**src/rtl/mul_arb_pkg.sv**
```systemverilog
// Shared constants and the tag type for the round-robin multiplier arbiter.
package mul_arb_pkg;
    localparam int MUL_LAT_DEF = 5;
    localparam int OP_W        = 32;
    localparam int PROD_W      = 64;
    // Sized for the largest supported requester count (8).
    localparam int TAG_ID_W    = 3;

    typedef struct packed {
        logic                valid;
        logic [TAG_ID_W-1:0] id;
    } mul_tag_t;
endpackage

```
**src/rtl/karatsuba_multiply_32.sv**
```systemverilog
// Five-stage pipelined 32x32 unsigned Karatsuba multiplier; datapath has no reset.
module karatsuba_multiply_32
    import mul_arb_pkg::*;
(
    input  logic              clk,
    input  logic [OP_W-1:0]   a_i,
    input  logic [OP_W-1:0]   b_i,
    output logic [PROD_W-1:0] p_o
);
    logic [31:0] a1_q, b1_q;
    logic [31:0] hh2_q, ll2_q;
    logic [16:0] sa2_q, sb2_q;
    logic [31:0] hh3_q, ll3_q;
    logic [33:0] mm3_q;
    logic [31:0] hh4_q, ll4_q;
    logic [33:0] mid4_q;
    logic [63:0] p5_q;

    always_ff @(posedge clk) begin
        a1_q   <= a_i;
        b1_q   <= b_i;
        hh2_q  <= {16'd0, a1_q[31:16]} * {16'd0, b1_q[31:16]};
        ll2_q  <= {16'd0, a1_q[15:0]} * {16'd0, b1_q[15:0]};
        sa2_q  <= {1'b0, a1_q[31:16]} + {1'b0, a1_q[15:0]};
        sb2_q  <= {1'b0, b1_q[31:16]} + {1'b0, b1_q[15:0]};
        hh3_q  <= hh2_q;
        ll3_q  <= ll2_q;
        mm3_q  <= {17'd0, sa2_q} * {17'd0, sb2_q};
        hh4_q  <= hh3_q;
        ll4_q  <= ll3_q;
        // Middle term (ah+al)(bh+bl) - ah*bh - al*bl is always non-negative.
        mid4_q <= mm3_q - {2'd0, hh3_q} - {2'd0, ll3_q};
        p5_q   <= {hh4_q, ll4_q} + {14'd0, mid4_q, 16'd0};
    end

    assign p_o = p5_q;
endmodule

```
**src/rtl/mul_arbiter_rr.sv**
```systemverilog
// Round-robin arbiter sharing one pipelined multiplier among NUM_REQ requesters.
// Optional per-requester grant counters are enabled by defining MUL_ARB_STATS_EN.
module mul_arbiter_rr
    import mul_arb_pkg::*;
#(
    parameter int NUM_REQ = 4,
    parameter int MUL_LAT = MUL_LAT_DEF
) (
    input  logic                    clk,
    input  logic                    rst_n,
    input  logic                    arb_en,
    input  logic [NUM_REQ-1:0]      req_valid,
    input  logic [NUM_REQ*OP_W-1:0] req_x,
    input  logic [NUM_REQ*OP_W-1:0] req_y,
    output logic [NUM_REQ-1:0]      req_ready,
    output logic [NUM_REQ-1:0]      resp_valid,
    output logic [PROD_W-1:0]       resp_product,
    output logic                    busy
`ifdef MUL_ARB_STATS_EN
    ,
    output logic [NUM_REQ*32-1:0]   grant_cnt
`endif
);
    localparam int PTR_W = $clog2(NUM_REQ);

    logic [PTR_W-1:0]  ptr_q, ptr_d;
    logic [NUM_REQ-1:0] grant_oh;
    logic [PTR_W-1:0]  grant_id;
    logic [PTR_W:0]    cand;
    logic              accept;
    logic [OP_W-1:0]   mul_x, mul_y;
    logic [PROD_W-1:0] mul_p;
    mul_tag_t          tag_q [MUL_LAT];
    mul_tag_t          tail;

    always_comb begin
        grant_oh = '0;
        grant_id = '0;
        cand     = '0;
        for (int k = 0; k < NUM_REQ; k++) begin
            cand = {1'b0, ptr_q} + (PTR_W+1)'(k);
            if (cand >= (PTR_W+1)'(NUM_REQ))
                cand = cand - (PTR_W+1)'(NUM_REQ);
            if (arb_en && (grant_oh == '0) && req_valid[cand[PTR_W-1:0]]) begin
                grant_oh[cand[PTR_W-1:0]] = 1'b1;
                grant_id                  = cand[PTR_W-1:0];
            end
        end
    end

    assign accept    = |grant_oh;
    assign req_ready = grant_oh;

    always_comb begin
        ptr_d = ptr_q;
        if (accept)
            ptr_d = (grant_id == PTR_W'(NUM_REQ-1)) ? '0 : grant_id + PTR_W'(1);
    end

    always_ff @(posedge clk or negedge rst_n) begin
        if (!rst_n) ptr_q <= '0;
        else        ptr_q <= ptr_d;
    end

    // One-hot grant makes an AND-OR mux; idle cycles feed zeros.
    always_comb begin
        mul_x = '0;
        mul_y = '0;
        for (int i = 0; i < NUM_REQ; i++) begin
            mul_x = mul_x | (req_x[i*OP_W +: OP_W] & {OP_W{grant_oh[i]}});
            mul_y = mul_y | (req_y[i*OP_W +: OP_W] & {OP_W{grant_oh[i]}});
        end
    end

    karatsuba_multiply_32 u_mul (
        .clk (clk),
        .a_i (mul_x),
        .b_i (mul_y),
        .p_o (mul_p)
    );

    generate
        for (genvar gi = 0; gi < MUL_LAT; gi++) begin : g_tag
            always_ff @(posedge clk or negedge rst_n) begin
                if (!rst_n) begin
                    tag_q[gi] <= '0;
                end else if (gi == 0) begin
                    tag_q[gi].valid <= accept;
                    tag_q[gi].id    <= TAG_ID_W'(grant_id);
                end else begin
                    tag_q[gi] <= tag_q[(gi == 0) ? 0 : gi-1];
                end
            end
        end
    endgenerate

    always_comb begin
        busy = 1'b0;
        for (int s = 0; s < MUL_LAT; s++)
            busy = busy | tag_q[s].valid;
    end

    assign tail = tag_q[MUL_LAT-1];

    always_comb begin
        resp_valid = '0;
        for (int i = 0; i < NUM_REQ; i++)
            resp_valid[i] = tail.valid && (tail.id == TAG_ID_W'(i));
    end

    assign resp_product = tail.valid ? mul_p : '0;

`ifdef MUL_ARB_STATS_EN
    logic [31:0] cnt_q [NUM_REQ];

    generate
        for (genvar gi = 0; gi < NUM_REQ; gi++) begin : g_cnt
            always_ff @(posedge clk or negedge rst_n) begin
                if (!rst_n)           cnt_q[gi] <= '0;
                else if (grant_oh[gi]) cnt_q[gi] <= cnt_q[gi] + 32'd1;
            end
            assign grant_cnt[gi*32 +: 32] = cnt_q[gi];
        end
    endgenerate
`endif
endmodule

```
**config.mk**
```make
export PLATFORM = ihp-sg13g2
export DESIGN_NAME = mul_arbiter_rr
export DESIGN_NICKNAME = d
export VERILOG_FILES = /design/src/rtl/mul_arb_pkg.sv /design/src/rtl/karatsuba_multiply_32.sv /design/src/rtl/mul_arbiter_rr.sv
export SDC_FILE = /design/constraint.sdc
export NUM_CORES = 2
export LEC_CHECK = 0
export ABC_AREA = 1
export CAP_MARGIN = 0
export CORE_MARGIN = 22
export CORE_UTILIZATION = 55
export CTS_CLUSTER_SIZE = 5
export DETAILED_ROUTE_END_ITERATION = 8
export DONT_BUFFER_PORTS = 1
export GPL_ROUTABILITY_DRIVEN = 0
export GPL_TIMING_DRIVEN = 1
export PLACE_DENSITY_LB_ADDON = 0.1
export SETUP_SLACK_MARGIN = 0.4
export SYNTH_ARGS = -nofsm -noshare
export SYNTH_HDL_FRONTEND = slang
export SYNTH_SLANG_ARGS = --single-unit
```
**constraint.sdc**
```tcl
create_clock -name clk -period 6.3 [get_ports clk]
set_clock_uncertainty 0.15 [all_clocks]
set_input_delay 0.63 -clock clk [delete_from_list [all_inputs] [get_ports clk]]
set_output_delay 0.63 -clock clk [all_outputs]
set_load 0.005 [all_outputs]
```
**ihp-sg13g2_excerpts/config.mk**
```make
# Excerpt of ihp-sg13g2/config.mk
# The design's config.mk overrides what is set with ?=.
export DONT_USE_CELLS += \
sg13g2_lgcp_1 \
sg13g2_sighold \
sg13g2_slgcp_1 \
sg13g2_dfrbp_2
export IO_PLACER_V ?= Metal2
export IO_PLACER_H ?= Metal3
export MIN_ROUTING_LAYER    ?= Metal2
export MAX_ROUTING_LAYER    ?= Metal5
```
**ihp-sg13g2_excerpts/tech.lef**
```lef
# Excerpt of ihp-sg13g2/lef/sg13g2_tech.lef
LAYER Metal1
  TYPE ROUTING ;
  DIRECTION HORIZONTAL ;
  PITCH 0.42 ;
  WIDTH 0.16 ;
END Metal1
LAYER Metal2
  TYPE ROUTING ;
  DIRECTION VERTICAL ;
  PITCH 0.48 ;
  WIDTH 0.20 ;
END Metal2
LAYER Metal3
  TYPE ROUTING ;
  DIRECTION HORIZONTAL ;
  PITCH 0.42 ;
  WIDTH 0.20 ;
END Metal3
LAYER Metal4
  TYPE ROUTING ;
  DIRECTION VERTICAL ;
  PITCH 0.48 ;
  WIDTH 0.20 ;
END Metal4
LAYER Metal5
  TYPE ROUTING ;
  DIRECTION HORIZONTAL ;
  PITCH 0.42 ;
  WIDTH 0.20 ;
END Metal5
# Excerpt of ihp-sg13g2/lef/sg13g2_stdcell.lef
SITE CoreSite
  CLASS CORE ;
  SIZE 0.48 BY 3.78 ;
END CoreSite
```
**ihp-sg13g2_excerpts/setRC.tcl**
```tcl
# Excerpt of ihp-sg13g2/setRC.tcl
# Resistance in kohm and capacitance in pF, per um of wire. Final timing uses extracted values instead.
set_layer_rc -layer Metal2 -resistance 2.53519E-03 -capacitance 1.69121E-04
set_layer_rc -layer Metal3 -resistance 1.54329E-03 -capacitance 1.82832E-04
set_layer_rc -layer Metal4 -resistance 6.31424E-04 -capacitance 1.66454E-04
set_layer_rc -layer Metal5 -resistance 6.84051E-04 -capacitance 8.57431E-05
set_wire_rc -signal -resistance 2.07259E-03 -capacitance 1.73072E-04
set_wire_rc -clock -resistance 2.48603E-03 -capacitance 1.44812E-04
```
**ihp-sg13g2_excerpts/cells.lib**
```liberty
/* Parts of the Liberty data used for synthesis and timing (excerpt, values as in the source).
   Cells: for some kinds of gate, the type with the most total area after synthesis. Some cells of
   the worst setup path after layout are included. Delay tables are given for some arcs of that
   path. Of an arc's conditions, only those that set its delay on the path are kept. Everything else
   is left out. */
/* ihp-sg13g2/lib/sg13g2_stdcell_typ_1p20V_25C.lib */
library (sg13g2_stdcell_typ_1p20V_25C) {
  delay_model : table_lookup;
  capacitive_load_unit (1,pf);
  leakage_power_unit : "1pW";
  time_unit : "1ns";
  voltage_unit : "1V";
  nom_temperature : 25;
  nom_voltage : 1.2;
  operating_conditions (sg13g2_stdcell_typ_1p20V_25C) {
    process : 1;
    temperature : 25;
    voltage : 1.2;
  }
  lu_table_template (TIMING_DELAY_7x7ds1) {
    variable_1 : input_net_transition;
    variable_2 : total_output_net_capacitance;
  }
  cell (sg13g2_buf_1) {
    area : 7.2576;
    pin (X) {
      direction : "output";
      function : "A";
      timing () {
        related_pin : "A";
        timing_sense : positive_unate;
        timing_type : combinational;
        cell_rise (TIMING_DELAY_7x7ds1) {
          index_1 ("0.0186, 0.0966, 0.174, 0.3294, 0.6408, 1.263, 2.5074");
          index_2 ("0.001, 0.0234, 0.039, 0.0648, 0.108, 0.18, 0.3");
          values ( \
            "0.0497009, 0.115315, 0.158891, 0.230819, 0.350969, 0.551218, 0.884669", \
            "0.0829743, 0.149228, 0.192875, 0.26469, 0.385024, 0.585176, 0.91895", \
            "0.103788, 0.170779, 0.214343, 0.286279, 0.406452, 0.606907, 0.940268", \
            "0.132908, 0.202704, 0.246186, 0.317797, 0.437829, 0.63809, 0.971759", \
            "0.172056, 0.249008, 0.292117, 0.363637, 0.483223, 0.683356, 1.01661", \
            "0.224761, 0.315172, 0.358203, 0.429152, 0.5489, 0.747993, 1.08054", \
            "0.295565, 0.406667, 0.45348, 0.525325, 0.64542, 0.845755, 1.1786" \
          );
        }
      }
    }
    pin (A) {
      direction : "input";
      capacitance : 0.00226339;
    }
  }
  cell (sg13g2_dfrbpq_1) {
    area : 48.9888;
    cell_leakage_power : 510.516;
    pin (Q) {
      direction : "output";
      function : "IQ";
    }
    pin (CLK) {
      direction : "input";
      capacitance : 0.00276968;
    }
    pin (D) {
      direction : "input";
      capacitance : 0.00141962;
    }
    pin (RESET_B) {
      direction : "input";
      capacitance : 0.00508666;
    }
    ff (IQ,IQN) {
      clear : "RESET_B'";
      clocked_on : "CLK";
      next_state : "D";
    }
  }
  cell (sg13g2_nand2_1) {
    area : 7.2576;
    cell_leakage_power : 81.2456;
    pin (Y) {
      direction : "output";
      function : "!(A*B)";
      timing () {
        related_pin : "A";
        timing_sense : negative_unate;
        timing_type : combinational;
        cell_fall (TIMING_DELAY_7x7ds1) {
          index_1 ("0.0186, 0.0966, 0.174, 0.3294, 0.6408, 1.263, 2.5074");
          index_2 ("0.001, 0.0234, 0.039, 0.0648, 0.108, 0.18, 0.3");
          values ( \
            "0.0301493, 0.124142, 0.187883, 0.29313, 0.469409, 0.762919, 1.25192", \
            "0.0529312, 0.165599, 0.230177, 0.335584, 0.511926, 0.805905, 1.2946", \
            "0.0657727, 0.201198, 0.27019, 0.377409, 0.55381, 0.84744, 1.33675", \
            "0.083334, 0.257155, 0.338092, 0.455491, 0.636576, 0.930417, 1.41947", \
            "0.108238, 0.339725, 0.442995, 0.58445, 0.789091, 1.09727, 1.58804", \
            "0.142924, 0.458353, 0.594399, 0.778627, 1.03151, 1.38982, 1.91688", \
            "0.191579, 0.617376, 0.80621, 1.05328, 1.38733, 1.84044, 2.47157" \
          );
        }
      }
    }
    pin (A) {
      direction : "input";
      capacitance : 0.00288593;
    }
    pin (B) {
      direction : "input";
      capacitance : 0.00297812;
    }
  }
  cell (sg13g2_nor2_1) {
    area : 7.2576;
    cell_leakage_power : 82.9235;
    pin (Y) {
      direction : "output";
      function : "!(A+B)";
    }
    pin (A) {
      direction : "input";
      capacitance : 0.00304068;
    }
    pin (B) {
      direction : "input";
      capacitance : 0.00291906;
    }
  }
  cell (sg13g2_xnor2_1) {
    area : 14.5152;
    pin (Y) {
      direction : "output";
      function : "!(A^B)";
      timing () {
        related_pin : "A";
        timing_sense : positive_unate;
        timing_type : combinational;
        when : "B";
        cell_fall (TIMING_DELAY_7x7ds1) {
          index_1 ("0.0186, 0.0966, 0.174, 0.3294, 0.6408, 1.263, 2.5074");
          index_2 ("0.001, 0.0234, 0.039, 0.0648, 0.108, 0.18, 0.3");
          values ( \
            "0.071193, 0.16795, 0.232227, 0.338121, 0.51493, 0.809684, 1.30039", \
            "0.106734, 0.203694, 0.26812, 0.374088, 0.551458, 0.84564, 1.33683", \
            "0.130174, 0.227612, 0.291968, 0.397946, 0.575111, 0.869976, 1.36067", \
            "0.163839, 0.262362, 0.326809, 0.43271, 0.609731, 0.904456, 1.39557", \
            "0.210486, 0.31224, 0.376005, 0.482153, 0.658833, 0.953468, 1.44452", \
            "0.269102, 0.378545, 0.442499, 0.54727, 0.723865, 1.01858, 1.50942", \
            "0.341313, 0.465667, 0.529794, 0.635591, 0.811128, 1.10565, 1.59615" \
          );
        }
      }
    }
    pin (A) {
      direction : "input";
      capacitance : 0.00562179;
    }
    pin (B) {
      direction : "input";
      capacitance : 0.00508831;
    }
  }
  cell (sg13g2_xor2_1) {
    area : 14.5152;
    cell_leakage_power : 184.817;
    pin (X) {
      direction : "output";
      function : "(A^B)";
    }
    pin (A) {
      direction : "input";
      capacitance : 0.00574527;
    }
    pin (B) {
      direction : "input";
      capacitance : 0.00513561;
    }
  }
}
```
* The excerpt's cells in the synthesized netlist
** Instances and area
- dfrbpq_1 :: count 439, area 21506.1 um^2
- nand2_1 :: count 1659, area 12040.4 um^2
- xor2_1 :: count 730, area 10596.1 um^2
- xnor2_1 :: count 707, area 10262.2 um^2
- nor2_1 :: count 615, area 4463.4 um^2
- buf_1 :: count 137, area 994.3 um^2
- types not in the excerpt (30) :: count 2991, area 27512.4 um^2
- all cells :: count 7278, area 87374.9 um^2

* Cell delays on the worst setup path of the routed design
Loads are pin plus wire capacitance. Wire resistance can move a delay away from a plain table lookup.
** Launch
- Kind :: flip-flop to flip-flop
- Clock arrival at the launching flip-flop :: 0.3387 ns
** Arcs
- dfrbpq_1 :: arc CLK to Q, transitions rise to rise, wire delay to the input 0.0000 ns, input slew 0.0245 ns, output load 0.0195 pF, cell delay 0.2128 ns, arrival at the output 0.5515 ns
- buf_1 :: arc A to X, transitions rise to rise, wire delay to the input 0.0004 ns, input slew 0.0867 ns, output load 0.0567 pF, cell delay 0.2368 ns, arrival at the output 0.7887 ns
- nand2_2 :: arc A to Y, transitions rise to fall, wire delay to the input 0.0023 ns, input slew 0.2354 ns, output load 0.0220 pF, cell delay 0.1407 ns, arrival at the output 0.9316 ns
- xnor2_1 :: arc A to Y, transitions fall to fall, wire delay to the input 0.0002 ns, input slew 0.1103 ns, output load 0.0059 pF, cell delay 0.1319 ns, arrival at the output 1.0638 ns
- xnor2_1 :: arc B to Y, transitions fall to rise, wire delay to the input 0.0000 ns, input slew 0.0599 ns, output load 0.0167 pF, cell delay 0.1580 ns, arrival at the output 1.2219 ns
- xor2_1 :: arc B to X, transitions rise to rise, wire delay to the input 0.0002 ns, input slew 0.1658 ns, output load 0.0047 pF, cell delay 0.1467 ns, arrival at the output 1.3688 ns
- nand2_1 :: arc A to Y, transitions rise to fall, wire delay to the input 0.0000 ns, input slew 0.0779 ns, output load 0.0172 pF, cell delay 0.1257 ns, arrival at the output 1.4945 ns
- nand2_1 :: arc A to Y, transitions fall to rise, wire delay to the input 0.0002 ns, input slew 0.1143 ns, output load 0.0041 pF, cell delay 0.0588 ns, arrival at the output 1.5534 ns
- nand2_1 :: arc A to Y, transitions rise to fall, wire delay to the input 0.0000 ns, input slew 0.0448 ns, output load 0.0067 pF, cell delay 0.0631 ns, arrival at the output 1.6166 ns
- nand3_1 :: arc A to Y, transitions fall to rise, wire delay to the input 0.0000 ns, input slew 0.0545 ns, output load 0.0123 pF, cell delay 0.0730 ns, arrival at the output 1.6896 ns
- nand3_1 :: arc B to Y, transitions rise to fall, wire delay to the input 0.0002 ns, input slew 0.0745 ns, output load 0.0300 pF, cell delay 0.2523 ns, arrival at the output 1.9420 ns
- nand2_1 :: arc B to Y, transitions fall to rise, wire delay to the input 0.0003 ns, input slew 0.2673 ns, output load 0.0073 pF, cell delay 0.1115 ns, arrival at the output 2.0538 ns
- (+21 left out)
- nand2_2 :: arc A to Y, transitions fall to rise, wire delay to the input 0.0000 ns, input slew 0.0438 ns, output load 0.0082 pF, cell delay 0.0380 ns, arrival at the output 3.7619 ns
- nand3_1 :: arc A to Y, transitions rise to fall, wire delay to the input 0.0001 ns, input slew 0.0358 ns, output load 0.0083 pF, cell delay 0.0949 ns, arrival at the output 3.8568 ns
- nand2_2 :: arc A to Y, transitions fall to rise, wire delay to the input 0.0000 ns, input slew 0.0935 ns, output load 0.0074 pF, cell delay 0.0508 ns, arrival at the output 3.9076 ns
- nand3_1 :: arc A to Y, transitions rise to fall, wire delay to the input 0.0000 ns, input slew 0.0390 ns, output load 0.0073 pF, cell delay 0.0900 ns, arrival at the output 3.9977 ns
- nand2_2 :: arc A to Y, transitions fall to rise, wire delay to the input 0.0001 ns, input slew 0.0841 ns, output load 0.0092 pF, cell delay 0.0514 ns, arrival at the output 4.0491 ns
- nand2_1 :: arc A to Y, transitions rise to fall, wire delay to the input 0.0001 ns, input slew 0.0406 ns, output load 0.0065 pF, cell delay 0.0608 ns, arrival at the output 4.1100 ns
- nand2_2 :: arc A to Y, transitions fall to rise, wire delay to the input 0.0000 ns, input slew 0.0601 ns, output load 0.0076 pF, cell delay 0.0416 ns, arrival at the output 4.1516 ns
- nand3_1 :: arc A to Y, transitions rise to fall, wire delay to the input 0.0000 ns, input slew 0.0401 ns, output load 0.0089 pF, cell delay 0.1004 ns, arrival at the output 4.2520 ns
- nand2_2 :: arc A to Y, transitions fall to rise, wire delay to the input 0.0000 ns, input slew 0.1034 ns, output load 0.0100 pF, cell delay 0.0579 ns, arrival at the output 4.3100 ns
- nand2_2 :: arc A to Y, transitions rise to fall, wire delay to the input 0.0001 ns, input slew 0.0448 ns, output load 0.0046 pF, cell delay 0.0433 ns, arrival at the output 4.3534 ns
- nand2_1 :: arc A to Y, transitions fall to rise, wire delay to the input 0.0001 ns, input slew 0.0332 ns, output load 0.0038 pF, cell delay 0.0350 ns, arrival at the output 4.3885 ns
- nand2_1 :: arc A to Y, transitions rise to fall, wire delay to the input 0.0000 ns, input slew 0.0295 ns, output load 0.0030 pF, cell delay 0.0420 ns, arrival at the output 4.4305 ns
** End of the path
- Arrival time :: 4.4306 ns
- Data required time :: 6.3665 ns
- Slack :: 1.9359 ns

==> impl_metrics.tcl <==
set metrics [dict create \
    slowest_stage "nand3_1" \
    reg2reg_to "u_mul.hh2_q[30]" \
    metal2_usage_pct 25.3 \
    slew_headroom_pct 77.3 \
    crit_top_cell "nand2_2" \
    slew_violations 0 \
    synth_seq_area_share_pct 24.6 \
    cap_violations 0 \
    synth_flop_cell "dfrbpq_1" \
    clock_latency_ns 0.36 \
    clk_path_buf_depth 3 \
    diodes 0 \
    drc 0 \
    drive_gt1_share_pct 4.23 \
    cp_top_family "simple AND/OR/NAND/NOR gates" \
    grt_setup_unrepaired "false" \
    ys_types 36 \
    max_stage_delay_ns 0.25 \
    yosysTopAreaCellShare_pct 24.6 \
    cts-root-buf "buf_16" \
    setup_tns_ns 0 \
    wl_um 166000 \
    die_w_um 443 \
    layout.nets 8041 \
    crit_buf_inv 1 \
    fin_util_pct 59.0 \
    timing.final.crit_share_pct 69.3 \
    drtPass1Iterations 5 \
    tritoncts "built" \
    cts_resized 0 \
    synth_area_um2 87400 \
    max_freq_ghz 0.229 \
    grt_pass1_wl_um 255000 \
    clock-sinks 439 \
    globalRoute.totalOverflow 0 \
    path_clk_slew_ns 0.02 \
    grt-busiest-layer "Metal2" \
    finalHoldViolations 0 \
    reg2reg_depth 44 \
    synth.ff_latch_count 439 \
    grt_max_degree 18 \
    use_metal3_pct 18.2 \
    hold_buffers 3 \
    worst_slew_pin_slew_ns 0.569 \
    netlist_top_cells_area "dfrbpq_1 25%, nand2_1 14%, xor2_1 12%, xnor2_1 12%, nor2_1 5.1%" \
    yosys_warnings 1 \
    final_common_cell "nand2_1" \
    r2r_setup_slack_ns 1.94 \
    dp_hpwl_um 143000 \
    worstPathArrival_ns 4.43 \
    yosysTopAreaCell "dfrbpq_1" \
    hold_depth 0 \
    hold_end "tag_q[0]" \
    num_tap_cells 0 \
    wl_per_cell_um 21.3 \
    end_kind "flop" \
    row_count 105 \
    violations "fanout limit" \
    cts_post_setup_buffers_inserted 0 \
    setup_viol 0 \
    ant_nets 0 \
    dieArea_um2 196000 \
    path_max_fanout 8 \
    final_cell_mix "1,659 x nand2_1, 771 x inv_1, 730 x xor2_1" \
    num_io_pins 336 \
    cp-start-kind "flop" \
    finalCriticalPeriod_ns 4.36 \
    cts_inserted_buffers 105 \
    fill_cells 8986 \
    grt_pass1_vias 40900 \
    crit_type "reg2reg" \
    outcome "complete, but fails checks" \
    syn_avg_cell_area_um2 12.0 \
    vias 42700 \
    die_y_um 443 \
    drv_fanout 1 \
    area_growth_pct 6.84 \
    use_metal4_pct 0.241 \
    crit_required_ns 6.37 \
    initial_core_util_pct 55.3 \
    dpl_cell_area_um2 87800 \
    viasPerCell 5.48 \
    cts_max_level 4 \
    core_um2 158000 \
    design_area_um2 93400 \
    grt.total_usage_pct 10.8 \
    first_iter_violations 1834 \
    r2r_start "u_mul.b1_q[22]" \
    syn_inst 7278 \
    grt_antenna_before_repair 2 \
    min-delay-start "tag_q[4]" \
    port_buffers 0 \
    hold_path_class "reg2reg" \
    whs_ns 0.0397 \
]
-- worst max path at each step --
stage / cells after the start / end / startpoint
5_1_grt: 47 / u_mul.ll2_q[29] / u_mul.a1_q[0]
6_report: 44 / u_mul.hh2_q[30] / u_mul.b1_q[22]
2_1_floorplan: 36 / u_mul.ll2_q[29] / u_mul.a1_q[5]
3_3_place_gp: 46 / u_mul.ll2_q[30] / u_mul.a1_q[0]
3_5_place_dp: 45 / u_mul.ll2_q[29] / u_mul.a1_q[0]
4_1_cts: 44 / u_mul.hh2_q[30] / u_mul.b1_q[22]
-- through the flow --
| step | std cells | worst slack, ns |
|---|---|---|
| 2_1_floorplan | 7699 | 2.70 |
| 3_3_place_gp | 7648 | 2.03 |
| 4_1_cts | 7765 | 1.93 |
| 3_5_place_dp | 7648 | 1.93 |
| 6_report | 7785 | 1.94 |
| 5_1_grt | 7785 | 1.35 |
-- flip-flops by register name (all words and copies together) (netlist names), 15 cells and up --
name          flops
u_mul.sb2_q      17
u_mul.a1_q       32
u_mul.mm3_q      34
u_mul.ll3_q      32
u_mul.hh2_q      32
u_mul.sa2_q      17
u_mul.hh4_q      32
u_mul.b1_q       32
u_mul.p_o        64
u_mul.ll4_q      32
u_mul.hh3_q      32
u_mul.ll2_q      32
tag_q            15
u_mul.mid4_q     34
-- synthesized netlist by cell type (50+ instances only) --
master	number
buf_2	50
nor2b_1	288
a21o_1	95
and2_1	132
a22oi_1	176
xnor2_1	707
nand2_1	1659
buf_1	137
nand3_1	254
dfrbpq_1	439
nor2_1	615
a21oi_1	470
inv_1	770
o21ai_1	152
nand2b_1	202
nand2_2	158
xor2_1	730
-- final cells by class --
cell class	count	area (um^2)	area share (%)
clock inverters	1	5.44	0.00583
multi-input cells	5765	57300	61.3
clock buffers	113	5130	5.49
repair buffers	265	2130	2.28
flip-flops and latches	439	21500	23.0
inverters	780	4270	4.57
tie cells	422	3060	3.28
-- cell families after synthesis --
family | share of synthesized area [%]
AOI/OAI and AO/OA | 10.3
xor gates and xnor gates | 23.9
DFF | 24.6
other | 0.00831
and+or+nand+nor | 31.3
buffers and inverters | 9.86
-- per-layer routing --
metal / share of wire [%] / wire (um)
Metal5: 0.034 / 56
Metal4: 4.1 / 6780
Metal3: 45 / 74900
Metal2: 51 / 84200
Power is left out: the tool's default activity adds up to more than one toggle a clock period on the data nets, which glitch-free logic cannot reach.
